<file path="config.mk">
export PLATFORM = asap7
export DESIGN_NAME = key_conditioner
export DESIGN_NICKNAME = d
export VERILOG_FILES = /design/src/rtl/key_conditioner.sv
export SDC_FILE = /design/constraint.sdc
export NUM_CORES = 1
export LEC_CHECK = 0
export BUFFER_PORTS_ARGS = -buffer_cell BUFx2_ASAP7_75t_R
export CAP_MARGIN = 20
export CORE_UTILIZATION = 31
export CORNER = BC
export DETAILED_ROUTE_END_ITERATION = 16
export GPL_ROUTABILITY_DRIVEN = 0
export PLACE_DENSITY = 0.54
export SLEW_MARGIN = 20
export SYNTH_ARGS = -nofsm -noshare
export SYNTH_HDL_FRONTEND = slang
export SYNTH_SLANG_ARGS = --single-unit
</file>
<file path="constraint.sdc">
# times in ps, capacitances in fF
create_clock -name CLOCK_50 -period 465 [get_ports CLOCK_50]
set_input_delay 46.5 -clock CLOCK_50 [delete_from_list [all_inputs] [get_ports CLOCK_50]]
set_output_delay 46.5 -clock CLOCK_50 [all_outputs]
set_load 1 [all_outputs]
</file>
<file path="src/rtl/key_conditioner.sv">
// Input conditioning for the lab counter: synchronizes and debounces the
// active-low KEY buttons, synchronizes the SW switches, and generates a count-enable tick.
module key_conditioner #(
    parameter int unsigned NUM_KEYS        = 4,
    parameter int unsigned SW_WIDTH        = 10,
    parameter int unsigned DEBOUNCE_CYCLES = 500000,
    parameter int unsigned TICK_DIV        = 25000000
) (
    input  logic                CLOCK_50,
    input  logic                reset_n,
    input  logic [NUM_KEYS-1:0] key_n_raw,
    input  logic [SW_WIDTH-1:0] sw_raw,
    output logic [NUM_KEYS-1:0] key_level,
    output logic [NUM_KEYS-1:0] key_press,
    output logic [NUM_KEYS-1:0] key_release,
    output logic [SW_WIDTH-1:0] sw_sync,
    output logic                tick
);

    localparam int unsigned CNT_W  = $clog2(DEBOUNCE_CYCLES + 1);
    localparam int unsigned TICK_W = (TICK_DIV > 1) ? $clog2(TICK_DIV) : 1;
    localparam logic [CNT_W-1:0]  DB_LAST   = CNT_W'(DEBOUNCE_CYCLES);
    localparam logic [TICK_W-1:0] TICK_LAST = TICK_W'(TICK_DIV - 1);

    typedef enum logic [1:0] {
        STABLE_UP,
        WAIT_DOWN,
        STABLE_DOWN,
        WAIT_UP
    } db_state_e;

    logic [NUM_KEYS-1:0] key_meta_q;
    logic [NUM_KEYS-1:0] key_sync_q;
    logic [SW_WIDTH-1:0] sw_meta_q;
    logic [SW_WIDTH-1:0] sw_sync_q;
    logic [TICK_W-1:0]   tick_cnt_q;
    logic                tick_q;

    // Two-flop synchronizers; keys idle released (high) out of reset.
    always_ff @(posedge CLOCK_50 or negedge reset_n) begin
        if (!reset_n) begin
            key_meta_q <= '1;
            key_sync_q <= '1;
            sw_meta_q  <= '0;
            sw_sync_q  <= '0;
        end else begin
            key_meta_q <= key_n_raw;
            key_sync_q <= key_meta_q;
            sw_meta_q  <= sw_raw;
            sw_sync_q  <= sw_meta_q;
        end
    end

    for (genvar i = 0; i < NUM_KEYS; i++) begin : g_key
        db_state_e        state_q;
        logic [CNT_W-1:0] cnt_q;
        logic             level_q;
        logic             press_q;
        logic             release_q;
        logic             s;

        assign s = ~key_sync_q[i];

        // Per-key debounce: a level change is accepted only after the counter
        // reaches its terminal count with the sample held the whole time.
        always_ff @(posedge CLOCK_50 or negedge reset_n) begin
            if (!reset_n) begin
                state_q   <= STABLE_UP;
                cnt_q     <= '0;
                level_q   <= 1'b0;
                press_q   <= 1'b0;
                release_q <= 1'b0;
            end else begin
                press_q   <= 1'b0;
                release_q <= 1'b0;
                case (state_q)
                    STABLE_UP: begin
                        if (s) begin
                            state_q <= WAIT_DOWN;
                            cnt_q   <= CNT_W'(1);
                        end else begin
                            cnt_q   <= '0;
                        end
                    end
                    WAIT_DOWN: begin
                        if (!s) begin
                            state_q <= STABLE_UP;
                            cnt_q   <= '0;
                        end else if (cnt_q == DB_LAST) begin
                            state_q <= STABLE_DOWN;
                            cnt_q   <= '0;
                            level_q <= 1'b1;
                            press_q <= 1'b1;
                        end else begin
                            cnt_q   <= cnt_q + CNT_W'(1);
                        end
                    end
                    STABLE_DOWN: begin
                        if (!s) begin
                            state_q <= WAIT_UP;
                            cnt_q   <= CNT_W'(1);
                        end else begin
                            cnt_q   <= '0;
                        end
                    end
                    WAIT_UP: begin
                        if (s) begin
                            state_q <= STABLE_DOWN;
                            cnt_q   <= '0;
                        end else if (cnt_q == DB_LAST) begin
                            state_q   <= STABLE_UP;
                            cnt_q     <= '0;
                            level_q   <= 1'b0;
                            release_q <= 1'b1;
                        end else begin
                            cnt_q     <= cnt_q + CNT_W'(1);
                        end
                    end
                    default: begin
                        state_q <= STABLE_UP;
                        cnt_q   <= '0;
                    end
                endcase
            end
        end

        assign key_level[i]   = level_q;
        assign key_press[i]   = press_q;
        assign key_release[i] = release_q;
    end

    // Free-running divider; tick is high the cycle after the terminal count.
    always_ff @(posedge CLOCK_50 or negedge reset_n) begin
        if (!reset_n) begin
            tick_cnt_q <= '0;
            tick_q     <= 1'b0;
        end else if (tick_cnt_q == TICK_LAST) begin
            tick_cnt_q <= '0;
            tick_q     <= 1'b1;
        end else begin
            tick_cnt_q <= tick_cnt_q + TICK_W'(1);
            tick_q     <= 1'b0;
        end
    end

    assign sw_sync = sw_sync_q;
    assign tick    = tick_q;

endmodule

</file>
# After elaboration in Yosys (flattened, before gate mapping)
# Cells that the tools add are included.
# classes
n_mux,94
reduce_logical,16
add_sub_neg,5
eq_ne,49
# op_table
cell,n
$pmux W19 S4,4
$mux W19,12
$add A19 B1 Y19 const B,4
$eq A19 B19 Y1 const B,4
$mux W2,24
$ne A2 B2 Y1 const B,24
$mux W1,45
$pmux W2 S4,4
$add A25 B1 Y25 const B,1
$eq A25 B25 Y1 const B,1
$mux W25,1
$ne A3 B3 Y1 const B,8
$reduce_and A5 Y1,4
$eq A2 B2 Y1 const B,8
$reduce_and A4 Y1,4
$eq A2 B1 Y1 const B,4
$logic_not A2 Y1,4
$pmux W1 S2,4
$reduce_bool A2 Y1,4
# totals
regBits,150
input_bits,16
elab_cells,190
output_inout_bits,23

# Logic depth before layout (Yosys ltp)
# Gate-level depths: netlist of run 1.
# depth
depth_word,4
mapped_depth,7
mapped_depth_nobuf,4

# Worst setup path after synthesis of run 1
# Ideal clock, no wire load.
# synth_path
path_kind,flip-flop to flip-flop
startpoint,register tick_cnt_q[0]
endpoint,register tick_cnt_q[17]
path_stages_with_launch,7
synth_period_minus_slack_ps,211.4
required_time_ps,450.3
setup_slack_ps,253.6
arrival_time_ps,196.7
setup_ps,14.7
path_buffers,2
cell_sequence,DFFASRHQNx1 OR5x1 BUFx6f OR3x1 BUFx6f OR4x1 XOR2x2
# synth_via
elab_chain_len,2
elab_cells_between_ends,3
classes_between,1 x add/sub; 1 x eq/ne; 1 x mux
# synth_rtl
element,line,rtl
"start, declared",36,logic [TICK_W-1:0] tick_cnt_q;
"start signal, assigned",141,tick_cnt_q <= tick_cnt_q + TICK_W'(1);
$add A25 B1 Y25 or $eq A25 B25 Y1 (tied branches),"141, 137",
$mux W25 (*),137,end else if (tick_cnt_q == TICK_LAST) begin
# Mark *: on every way between the ends. The rest lies on a longest branch, timed or not.
# A chain may end at the register's enable or synchronous reset.

# Worst setup path in the final report of run 1
# Ends and elaborated chain as after synthesis.

==> impl_metrics.toml, run 1 <==
[outcome]
status = "finished clean"

[yosys]
synth_fa_ha_area_frac = 0
async_flop_share = 1.000
synth_compound_area_frac = 0.1122
synth_area_leaders = "DFFASRHQNx1 (52%), INVx1 (4.0%), OR4x1 (3.9%), AND3x1 (3.5%), OR3x1 (3.4%)"
syn_inst = 694
yosys.area_share.simple = 0.2546
synth_xor_area_frac = 0.04415
synth.ff_latch_count = 150
synth_cell_types = 33
syn_area_per_cell_um2 = 0.1575
yosys.area.top_type = "DFFASRHQNx1"
yosys_warnings = 1
yosys.area.top_type_share = 0.5202
synth_area_um2 = 109.3
synth_comb_area_leader = "simple AND/OR/NAND/NOR gates"
ys_seq_area_frac = 0.5202
synth_flop_cell = "DFFASRHQNx1"

[cts]
cts_buffers = 17
clkLatencyLatePin_ps = 65
cts_setup_buffers = 0
clock_sinks = 150
root_buffer = "BUFx4"
cts_buffer_depth = 2
cts_tree = "done"
cts_resized = 0
clkTransAtPathRegs_ps = 13
cts.htree.levels = 4

[sta]
hold_viol_final = 0
slew_headroom = 0.6497
slew_violations = 0
worstMarginPinSlew_ps = 112.1
period_minus_slack_ps = 264.6
rsz0062_at_grt = "false"
finalCritPeriodShare = 0.5691
setup_viol = 0
fin_setup_tns_ps = 0
fmax_ghz = 3.779
finClkSkew_ps = 5.942

[route]
num_vias = 6958
routedLengthm2_um = 811
route.top_layer_used = "M5"
route.detailed.drc = 0
drt-wirelength-per-cell_um = 1.770
dr.pass1.iters = 3
wl_um = 1859
antenna_left = 0
vias_per_cell = 6.627
route.m4.wl_um = 101
route.m3.wl_um = 905
drt_iter0_markers = 209

[placed_design]
port_buffers = 38
dpl-instance-area_um2 = 120.2
hpwl_um = 1276

[layout]
finalNetCount = 915
layout_common_cells = "DFFASRHQNx1 (150), TIEHIx1 (150), INVx1 (100), BUFx2 (68), AND3x1 (44)"
area.growth.synth_to_final_pct = 17.03
diodes = 0
drive_above_1_share = 0.2423
final_area_um2 = 127.9

[worst_setup_path]
crit_fanout = 17
crit_type = "flip-flop to flip-flop"
worst_setup_path_end_kind = "flip-flop"
cp_data_required_time_ps = 513
r2r_cells = 4
startpoint_type = "flip-flop"
cp.arrival_ps = 313

[floorplanning]
rows = 69
die_area_um2 = 431.7
fp.dieH_um = 20.78
io_pins = 39
initial_core_util = 0.3131
coreArea_um2 = 349.1
die_w_um = 20.78

[worst_hold_path]
hold_depth = 3
hp-class = "primary input to flip-flop"

[global_route]
grt_usage = 0.05463
grt_start_max_net_pins = 39
grt_overflow = 0
grt_pass1_vias = 6389
grt_first_pass_wirelength_um = 3079

[power_and_ir_drop]
p_per_area_mw_per_mm2 = 6720
ir_worst_vdd_mv = 3.567
leakagePower_uw = 0.05520

[run]
maxCapViolCount = 0
stage by stage:
step,hold slack [ps],total power [uW],instances,worst slack (ps),utilization
floorplan,20.71,345.6,843,253.6,-
finish,3.640,859.6,1050,200.4,0.3665
global placement,30.90,363.2,986,207.0,0.3434
detailed placement,31.33,364.4,987,206.4,0.3443
CTS,0.7925,868.8,1048,202.8,0.3660
global route,0.2355,889.2,1050,192.1,0.3665
worst max-delay path: stages (launching register included):
cell and delay (ps):
DFFASRHQNx1 54, OR5x1 56, OR3x1 65, OR4x1 41, XOR2x2 26
routing by layer:
layer | up-vias | GRT usage
M1 | 2668 | -
M2 | 4019 | 0.1307
M3 | 236 | 0.1048
M4 | 35 | 0.01714
M5 | 0 | 0.01570
M6 | 0 | 0
M7 | - | 0
layout make-up:
class / count / area (um^2)
Fill cell: 1693 / 221.2
Sequential cell: 150 / 56.86
Multi-Input combinational cell: 406 / 44.92
Tie cell: 150 / 6.561
Timing Repair Buffer: 74 / 5.715
Clock buffer: 24 / 4.768
Inverter: 100 / 4.374
Tap cell: 138 / 4.024
Clock inverter: 8 / 0.6998
cells by family (layout without fill, tap and decap cells):
| family | count (synthesis) | count (layout) |
|---|---|---|
| flops | 150 | 150 |
| xor+xnor | 30 | 30 |
| buf+inv | 137 | 206 |
| other cells | 1 | 150 |
| simple gates | 283 | 283 |
| compound gates | 93 | 93 |
cell usage after synthesis, types with 3 or more instances:
library cell	count
OR4x1	42
BUFx3	5
NAND2x1	32
BUFx2	27
DFFASRHQNx1	150
XNOR2x2	9
AND3x2	3
AO31x2	9
OA21x2	12
AND2x2	15
AND5x1	3
NOR2x1	16
AND4x1	21
OA31x2	7
OR5x1	26
OR3x1	43
AO21x1	11
NAND3x1	6
OR2x2	20
OA211x2	18
BUFx6f	4
INVx1	100
OAI21x1	32
XOR2x2	20
AND3x1	44
NOR3x1	11
sequential cells by signal, summed over array words and instances, names as in the netlist:
| signal | flops |
|---|---|
| sw_sync | 10 |
| g_key.press_q | 4 |
| key_meta_q | 4 |
| g_key.cnt_q | 76 |
| g_key.state_q | 8 |
| key_sync_q | 4 |
| g_key.release_q | 4 |
| sw_meta_q | 10 |
| tick | 1 |
| g_key.level_q | 4 |
| tick_cnt_q | 25 |
where the power goes:
part	internal (uW)	total (uW)	switching (uW)
registers	302	309	6.85
logic	19.6	53.4	33.8
clock network	295	497	202
repair_timing:
action                                  in CTS  in global routing
hold buffers                                29                  2
endpoints found under the setup margin       0                  0
endpoints found under the hold margin       40                  4
path summary, 6_finish.rpt:
kind | endpoint | slack, ps | from
setup / recovery | tick_cnt_q[17]$_DFF_PN0_ | 200 | tick_cnt_q[0]$_DFF_PN0_
hold / removal | sw_meta_q[3]$_DFF_PN0_ | 4 | sw_raw[3]
setup reg to reg | tick_cnt_q[17]$_DFF_PN0_ | 200 | tick_cnt_q[0]$_DFF_PN0_
hold reg to reg | key_sync_q[1]$_DFF_PN1_ | 29 | key_meta_q[1]$_DFF_PN1_
max in group asynchronous | tick_cnt_q[6]$_DFF_PN0_ | 349 | reset_n
min in group asynchronous | sw_meta_q[6]$_DFF_PN0_ | 14 | reset_n
(Power assumes the default switching activity.)
==> run 2: changes to the inputs <==
- ABC_AREA: unset -> 1
- PLACE_DENSITY: 0.54 -> 0.56
- clock period: 465 -> 240 ps (I/O delays scaled with it)
==> impl_metrics.toml, run 2 <==
[placed_design]
placed_cells = 1223
hpwl_um = 1516
port_buffers = 38

[sta]
fin_setup_tns_ps = 0
slew_headroom = 0.6298
period_minus_slack_ps = 204.3
worstMarginPinSlew_ps = 118.5
setup_viol = 0
finalCritPeriodShare = 0.8511
hold_ws_ps = 6.051
hold_viol_final = 0
rsz0062_at_grt = "false"
finClkSkew_ps = 3.890
fmax_ghz = 4.896
slew_violations = 0

[global_route]
grt_start_max_net_pins = 64
grt_pass1_vias = 7440
grt_usage = 0.05249
grt_overflow = 0
grt_first_pass_wirelength_um = 3467

[floorplanning]
die_area_um2 = 504.0
rows = 75
io_pins = 39
die_w_um = 22.45
fp.dieH_um = 22.45
initial_core_util = 0.3136
coreArea_um2 = 413.3

[route]
route.detailed.drc = 0
drt-wirelength-per-cell_um = 1.544
drt_iter0_markers = 142
vias_per_cell = 5.814
dr.pass1.iters = 4
num_vias = 7657
antenna_left = 0
wl_um = 2034

[yosys]
yosys_warnings = 1
yosys.area.top_type_share = 0.4386
syn_inst = 906
yosysMostFrequentCell = "DFFASRHQNx1"
synth_flop_cell = "DFFASRHQNx1"
synth_cell_types = 35
synth.ff_latch_count = 150
synth_area_um2 = 129.6
synth_area_leaders = "DFFASRHQNx1 (44%), NOR2x1 (9.4%), NAND2x1 (8.0%), INVx1 (4.8%), NOR3x1 (4.5%)"
async_flop_share = 1.000
synth_commonest_cells = "DFFASRHQNx1 (150), INVx1 (141), NOR2x1 (140), NAND2x1 (119), AND2x2 (46)"
syn_area_per_cell_um2 = 0.1431
yosys.area.top_type = "DFFASRHQNx1"
ys_seq_area_frac = 0.4386

[cts]
root_buffer = "BUFx4"
cts_tree = "done"
clkTransAtPathRegs_ps = 13
clkLatencyLatePin_ps = 64
cts_buffer_depth = 2
clock_sinks = 150
cts_buffers = 17
cts.htree.levels = 4

[power_and_ir_drop]
ir_worst_vdd_mv = 5.267
leakagePower_uw = 0.06989
p_per_area_mw_per_mm2 = 10830

[layout]
fillers = 2061
drive_above_1_share = 0.2485
layout_common_cells = "DFFASRHQNx1 (150), TIEHIx1 (150), INVx1 (141), NOR2x1 (140), NAND2x1 (119)"
area.growth.synth_to_final_pct = 16.69
top_regs = "g_key.cnt_q x76, tick_cnt_q x25"
diodes = 0
largest_reg_flops = 76
finalNetCount = 1172
final-instance-count-excl-fill = 1317
top_register = "g_key.cnt_q"
seqCellArea_um2 = 56.86
post-route-util = 0.3660
multi_input_area_um2 = 63.47

[run]
maxCapViolCount = 0

[worst_setup_path]
worst_setup_path_end_kind = "flip-flop"
cp.arrival_ps = 251
cp_data_required_time_ps = 287
crit_fanout = 18
startpoint_type = "flip-flop"
rrSetupSlack_ps = 36
crit_type = "flip-flop to flip-flop"

[outcome]
status = "finished clean"

[worst_hold_path]
hp-class = "primary input to flip-flop"
## run 2: cell types whose count changed after synthesis, moves of 25 or more
cell     previous run  this run
INVx1             100       141
OR5x1              26         0
NOR3x1             11        36
OR4x1              42         4
NAND2x1            32       119
AND2x2             15        46
OR3x1              43         3
NOR2x1             16       140
AOI21x1             1        31
## run 2: cell families after synthesis
family | after synthesis | synth area share
xor+xnor | 37 | 0.04578
other cells | 1 | 0.0003374
flops | 150 | 0.4386
buf+inv | 176 | 0.07142
compound gates | 80 | 0.06805
simple gates | 462 | 0.3758
## run 2: timing repair
| action | 4_1_cts | 5_1_grt |
|---|---|---|
| setup buffers | 0 | 0 |
| gates resized for setup | 0 | 0 |
| hold buffers | 64 | 0 |
| setup endpoints to repair | 0 | 0 |
| hold endpoints to repair | 163 | 0 |
## run 2: worst paths after layout
path / to / cells past startpoint / from
max reg2reg: g_key[1].cnt_q[18]$_DFF_PN0_ / 7 / g_key[1].cnt_q[0]$_DFF_PN0_
min: sw_meta_q[3]$_DFF_PN0_ / 5 / sw_raw[3]
max: g_key[1].cnt_q[18]$_DFF_PN0_ / 7 / g_key[1].cnt_q[0]$_DFF_PN0_
min reg2reg: sw_sync[7]$_DFF_PN0_ / 1 / sw_meta_q[7]$_DFF_PN0_
max in group asynchronous: key_sync_q[2]$_DFF_PN1_ / 7 / reset_n
min in group asynchronous: tick$_DFF_PN0_ / 6 / reset_n
## run 2: metal layers
layer,global-route usage,wire length (um),part of all wire
M7,0,0,0
M6,0,0,0
M5,0.01882,55,0.027
M4,0.01360,76,0.037
M3,0.1021,999,0.49
M2,0.1231,904,0.44
## run 2: metrics by stage
stage               setup slack (ps)  area (um^2)  total power, uW
floorplan                      49.05        136.1            681.1
global placement               41.83        141.5            713.9
detailed placement             39.69        141.5            714.3
CTS                            35.80        151.3             1663
global route                   28.86        151.3             1702
finish                         35.74        151.3             1638
## run 2: area by class of cell
cell class	count	share of cell area
Sequential cell	150	0.3759
Clock buffer	24	0.03055
Clock inverter	6	0.003084
Inverter	146	0.04280
Timing Repair Buffer	112	0.05581
Multi-Input combinational cell	579	0.4196
Tie cell	150	0.04337
Tap cell	150	0.02892
## run 2: power breakdown
part           internal (uW)  switching [uW]
Sequential               586            13.1
Clock                    547             368
Combinational           41.9            81.9
## run 2: critical path: stages (launching register included)
cell and delay [ps]:
DFFASRHQNx1 58, NAND2x2 18, INVx3 11, NAND2x2 10
NOR2x2 9, NAND3x2 18, NAND2x2 38, AOI21x1 20
==> run 3: changes to the inputs <==
- PLACE_DENSITY: 0.56 -> 0.54
- clock period: 240 -> 260 ps (I/O delays scaled with it)
==> impl_metrics.toml, run 3 (same netlist as run 2, synthesis figures left out) <==
[outcome]
status = "finished clean"

[route]
vias_per_cell = 5.830
antenna_left = 0
drt_iter0_markers = 129
num_vias = 7661
drt-wirelength-per-cell_um = 1.575
route.detailed.drc = 0
wl_um = 2069
dr.pass1.iters = 3

[placed_design]
placed_cells = 1223
dpl-instance-area_um2 = 141.5
hpwl_um = 1524
port_buffers = 38
place_ws_ps = 46.36

[floorplanning]
coreArea_um2 = 413.3
die_area_um2 = 504.0
io_pins = 39
initial_core_util = 0.3136
die_w_um = 22.45
rows = 75
fp.dieH_um = 22.45

[worst_setup_path]
cp_slowest_cell = "DFFASRHQNx1"
cp.arrival_ps = 267
path_cells = "INVx1 > NAND3x1 > NOR3x1 > AOI21x1 > INVx2 > AOI21x1"
critical_path_buf_inv_count = 2
crit_fanout = 13
critPathTopFamily = "compound AO/OA/AOI/OAI gates"
cp_data_required_time_ps = 307
crit_type = "flip-flop to flip-flop"
crit_path_frequent_cell = "AOI21x1"
startpoint_type = "flip-flop"
worst_setup_path_end_kind = "flip-flop"
cp_slowest_stage_delay_ps = 49

[layout]
drive_above_1_share = 0.2466
layout_common_cells = "DFFASRHQNx1 (150), TIEHIx1 (150), INVx1 (141), NOR2x1 (140), NAND2x1 (119)"
area.growth.synth_to_final_pct = 16.68
seqCellArea_um2 = 56.86
final_area_um2 = 151.3
largest_reg_flops = 76
multi_input_area_um2 = 63.47
finalNetCount = 1168
diodes = 0
top_regs = "g_key.cnt_q x76, tick_cnt_q x25"
top_register = "g_key.cnt_q"
final-instance-count-excl-fill = 1314
fillers = 2041

[sta]
setup_slack_ps = 40.07
rsz0062_at_grt = "false"
slew_headroom = 0.6805
fmax_ghz = 4.547
hold_viol_final = 0
finClkSkew_ps = 4.129
worstMarginPinSlew_ps = 102.2
slew_violations = 0
setup_viol = 0
finalCritPeriodShare = 0.8459
period_minus_slack_ps = 219.9
fin_setup_tns_ps = 0

[global_route]
grtUsagem4 = 0.01152
m3_usage = 0.1049
grt_start_max_net_pins = 36
grt_usage = 0.05338
grt_pass1_vias = 7327
grt_first_pass_wirelength_um = 3495
busiest_layer = "M2"
grtUsagem2 = 0.1266
grt_overflow = 0

[power_and_ir_drop]
p_per_area_mw_per_mm2 = 10210
leakagePower_uw = 0.06978
ir_worst_vdd_mv = 4.400
finalPower_uw = 1544

[worst_hold_path]
hp-class = "primary input to async pin"

[cts]
cts_buffer_depth = 2
clkLatencyLatePin_ps = 64
root_buffer = "BUFx4"
clock_sinks = 150
cts_tree = "done"
cts_buffers = 17
clkTransAtPathRegs_ps = 12
cts.htree.levels = 4
cts_setup_buffers = 0

[run]
maxCapViolCount = 0
[run 3: final timing paths]
| check | endpoint | from | slack (ps) | depth (start not counted) |
|---|---|---|---|---|
| max reg2reg | g_key[0].cnt_q[17]$_DFF_PN0_ | g_key[0].cnt_q[13]$_DFF_PN0_ | 40 | 6 |
| max | g_key[0].cnt_q[17]$_DFF_PN0_ | g_key[0].cnt_q[13]$_DFF_PN0_ | 40 | 6 |
| min reg2reg | sw_sync[2]$_DFF_PN0_ | sw_meta_q[2]$_DFF_PN0_ | 29 | 1 |
| max in group asynchronous | key_sync_q[2]$_DFF_PN1_ | reset_n | 170 | 5 |
| min | key_meta_q[3]$_DFF_PN1_ | reset_n | 5 | 4 |
| min in group CLOCK_50 | sw_meta_q[0]$_DFF_PN0_ | sw_raw[0] | 8 | 5 |
[run 3: repair_timing]
action	in CTS	in global routing
endpoints found under the hold margin	37	0
resized for setup	0	0
hold buffers	60	0
[run 3: worst register-to-register path: cells and delay by family, from the launching register on]
kind / cells / stage delay [ps]
AO/OA/AOI/OAI: 2 / 57
buffers and inverters: 2 / 54
flip-flops: 1 / 49
AND/OR/NAND/NOR: 2 / 44
[run 3: layer usage]
layer	wire [um]	share of wire
M7	0	0
M4	63	0.030
M2	916	0.44
M5	57	0.028
M3	1031	0.50
M6	0	0
[run 3: through the flow]
step / utilization / hold WS [ps]
final: 0.3659 / 5.230
after global routing: 0.3659 / 3.772
after CTS: 0.3659 / 0.5454
after detailed placement: 0.3424 / 27.13
after global placement: 0.3424 / 27.06
after floorplan: - / 0.2083
[run 3: layout make-up]
cell class / count / share of cell area
Clock inverter: 5 / 0.002603
Clock buffer: 26 / 0.03287
Tie cell: 150 / 0.04338
Sequential cell: 150 / 0.3759
Multi-Input combinational cell: 579 / 0.4196
Tap cell: 150 / 0.02892
Timing Repair Buffer: 108 / 0.05388
Inverter: 146 / 0.04280
[run 3: power by group]
group	leakage (uW)	switching (uW)	total [uW]	internal, uW
Combinational	0.0491	76.5	115	38.6
Clock	0.00494	339	876	537
Sequential	0.0157	12.0	553	541
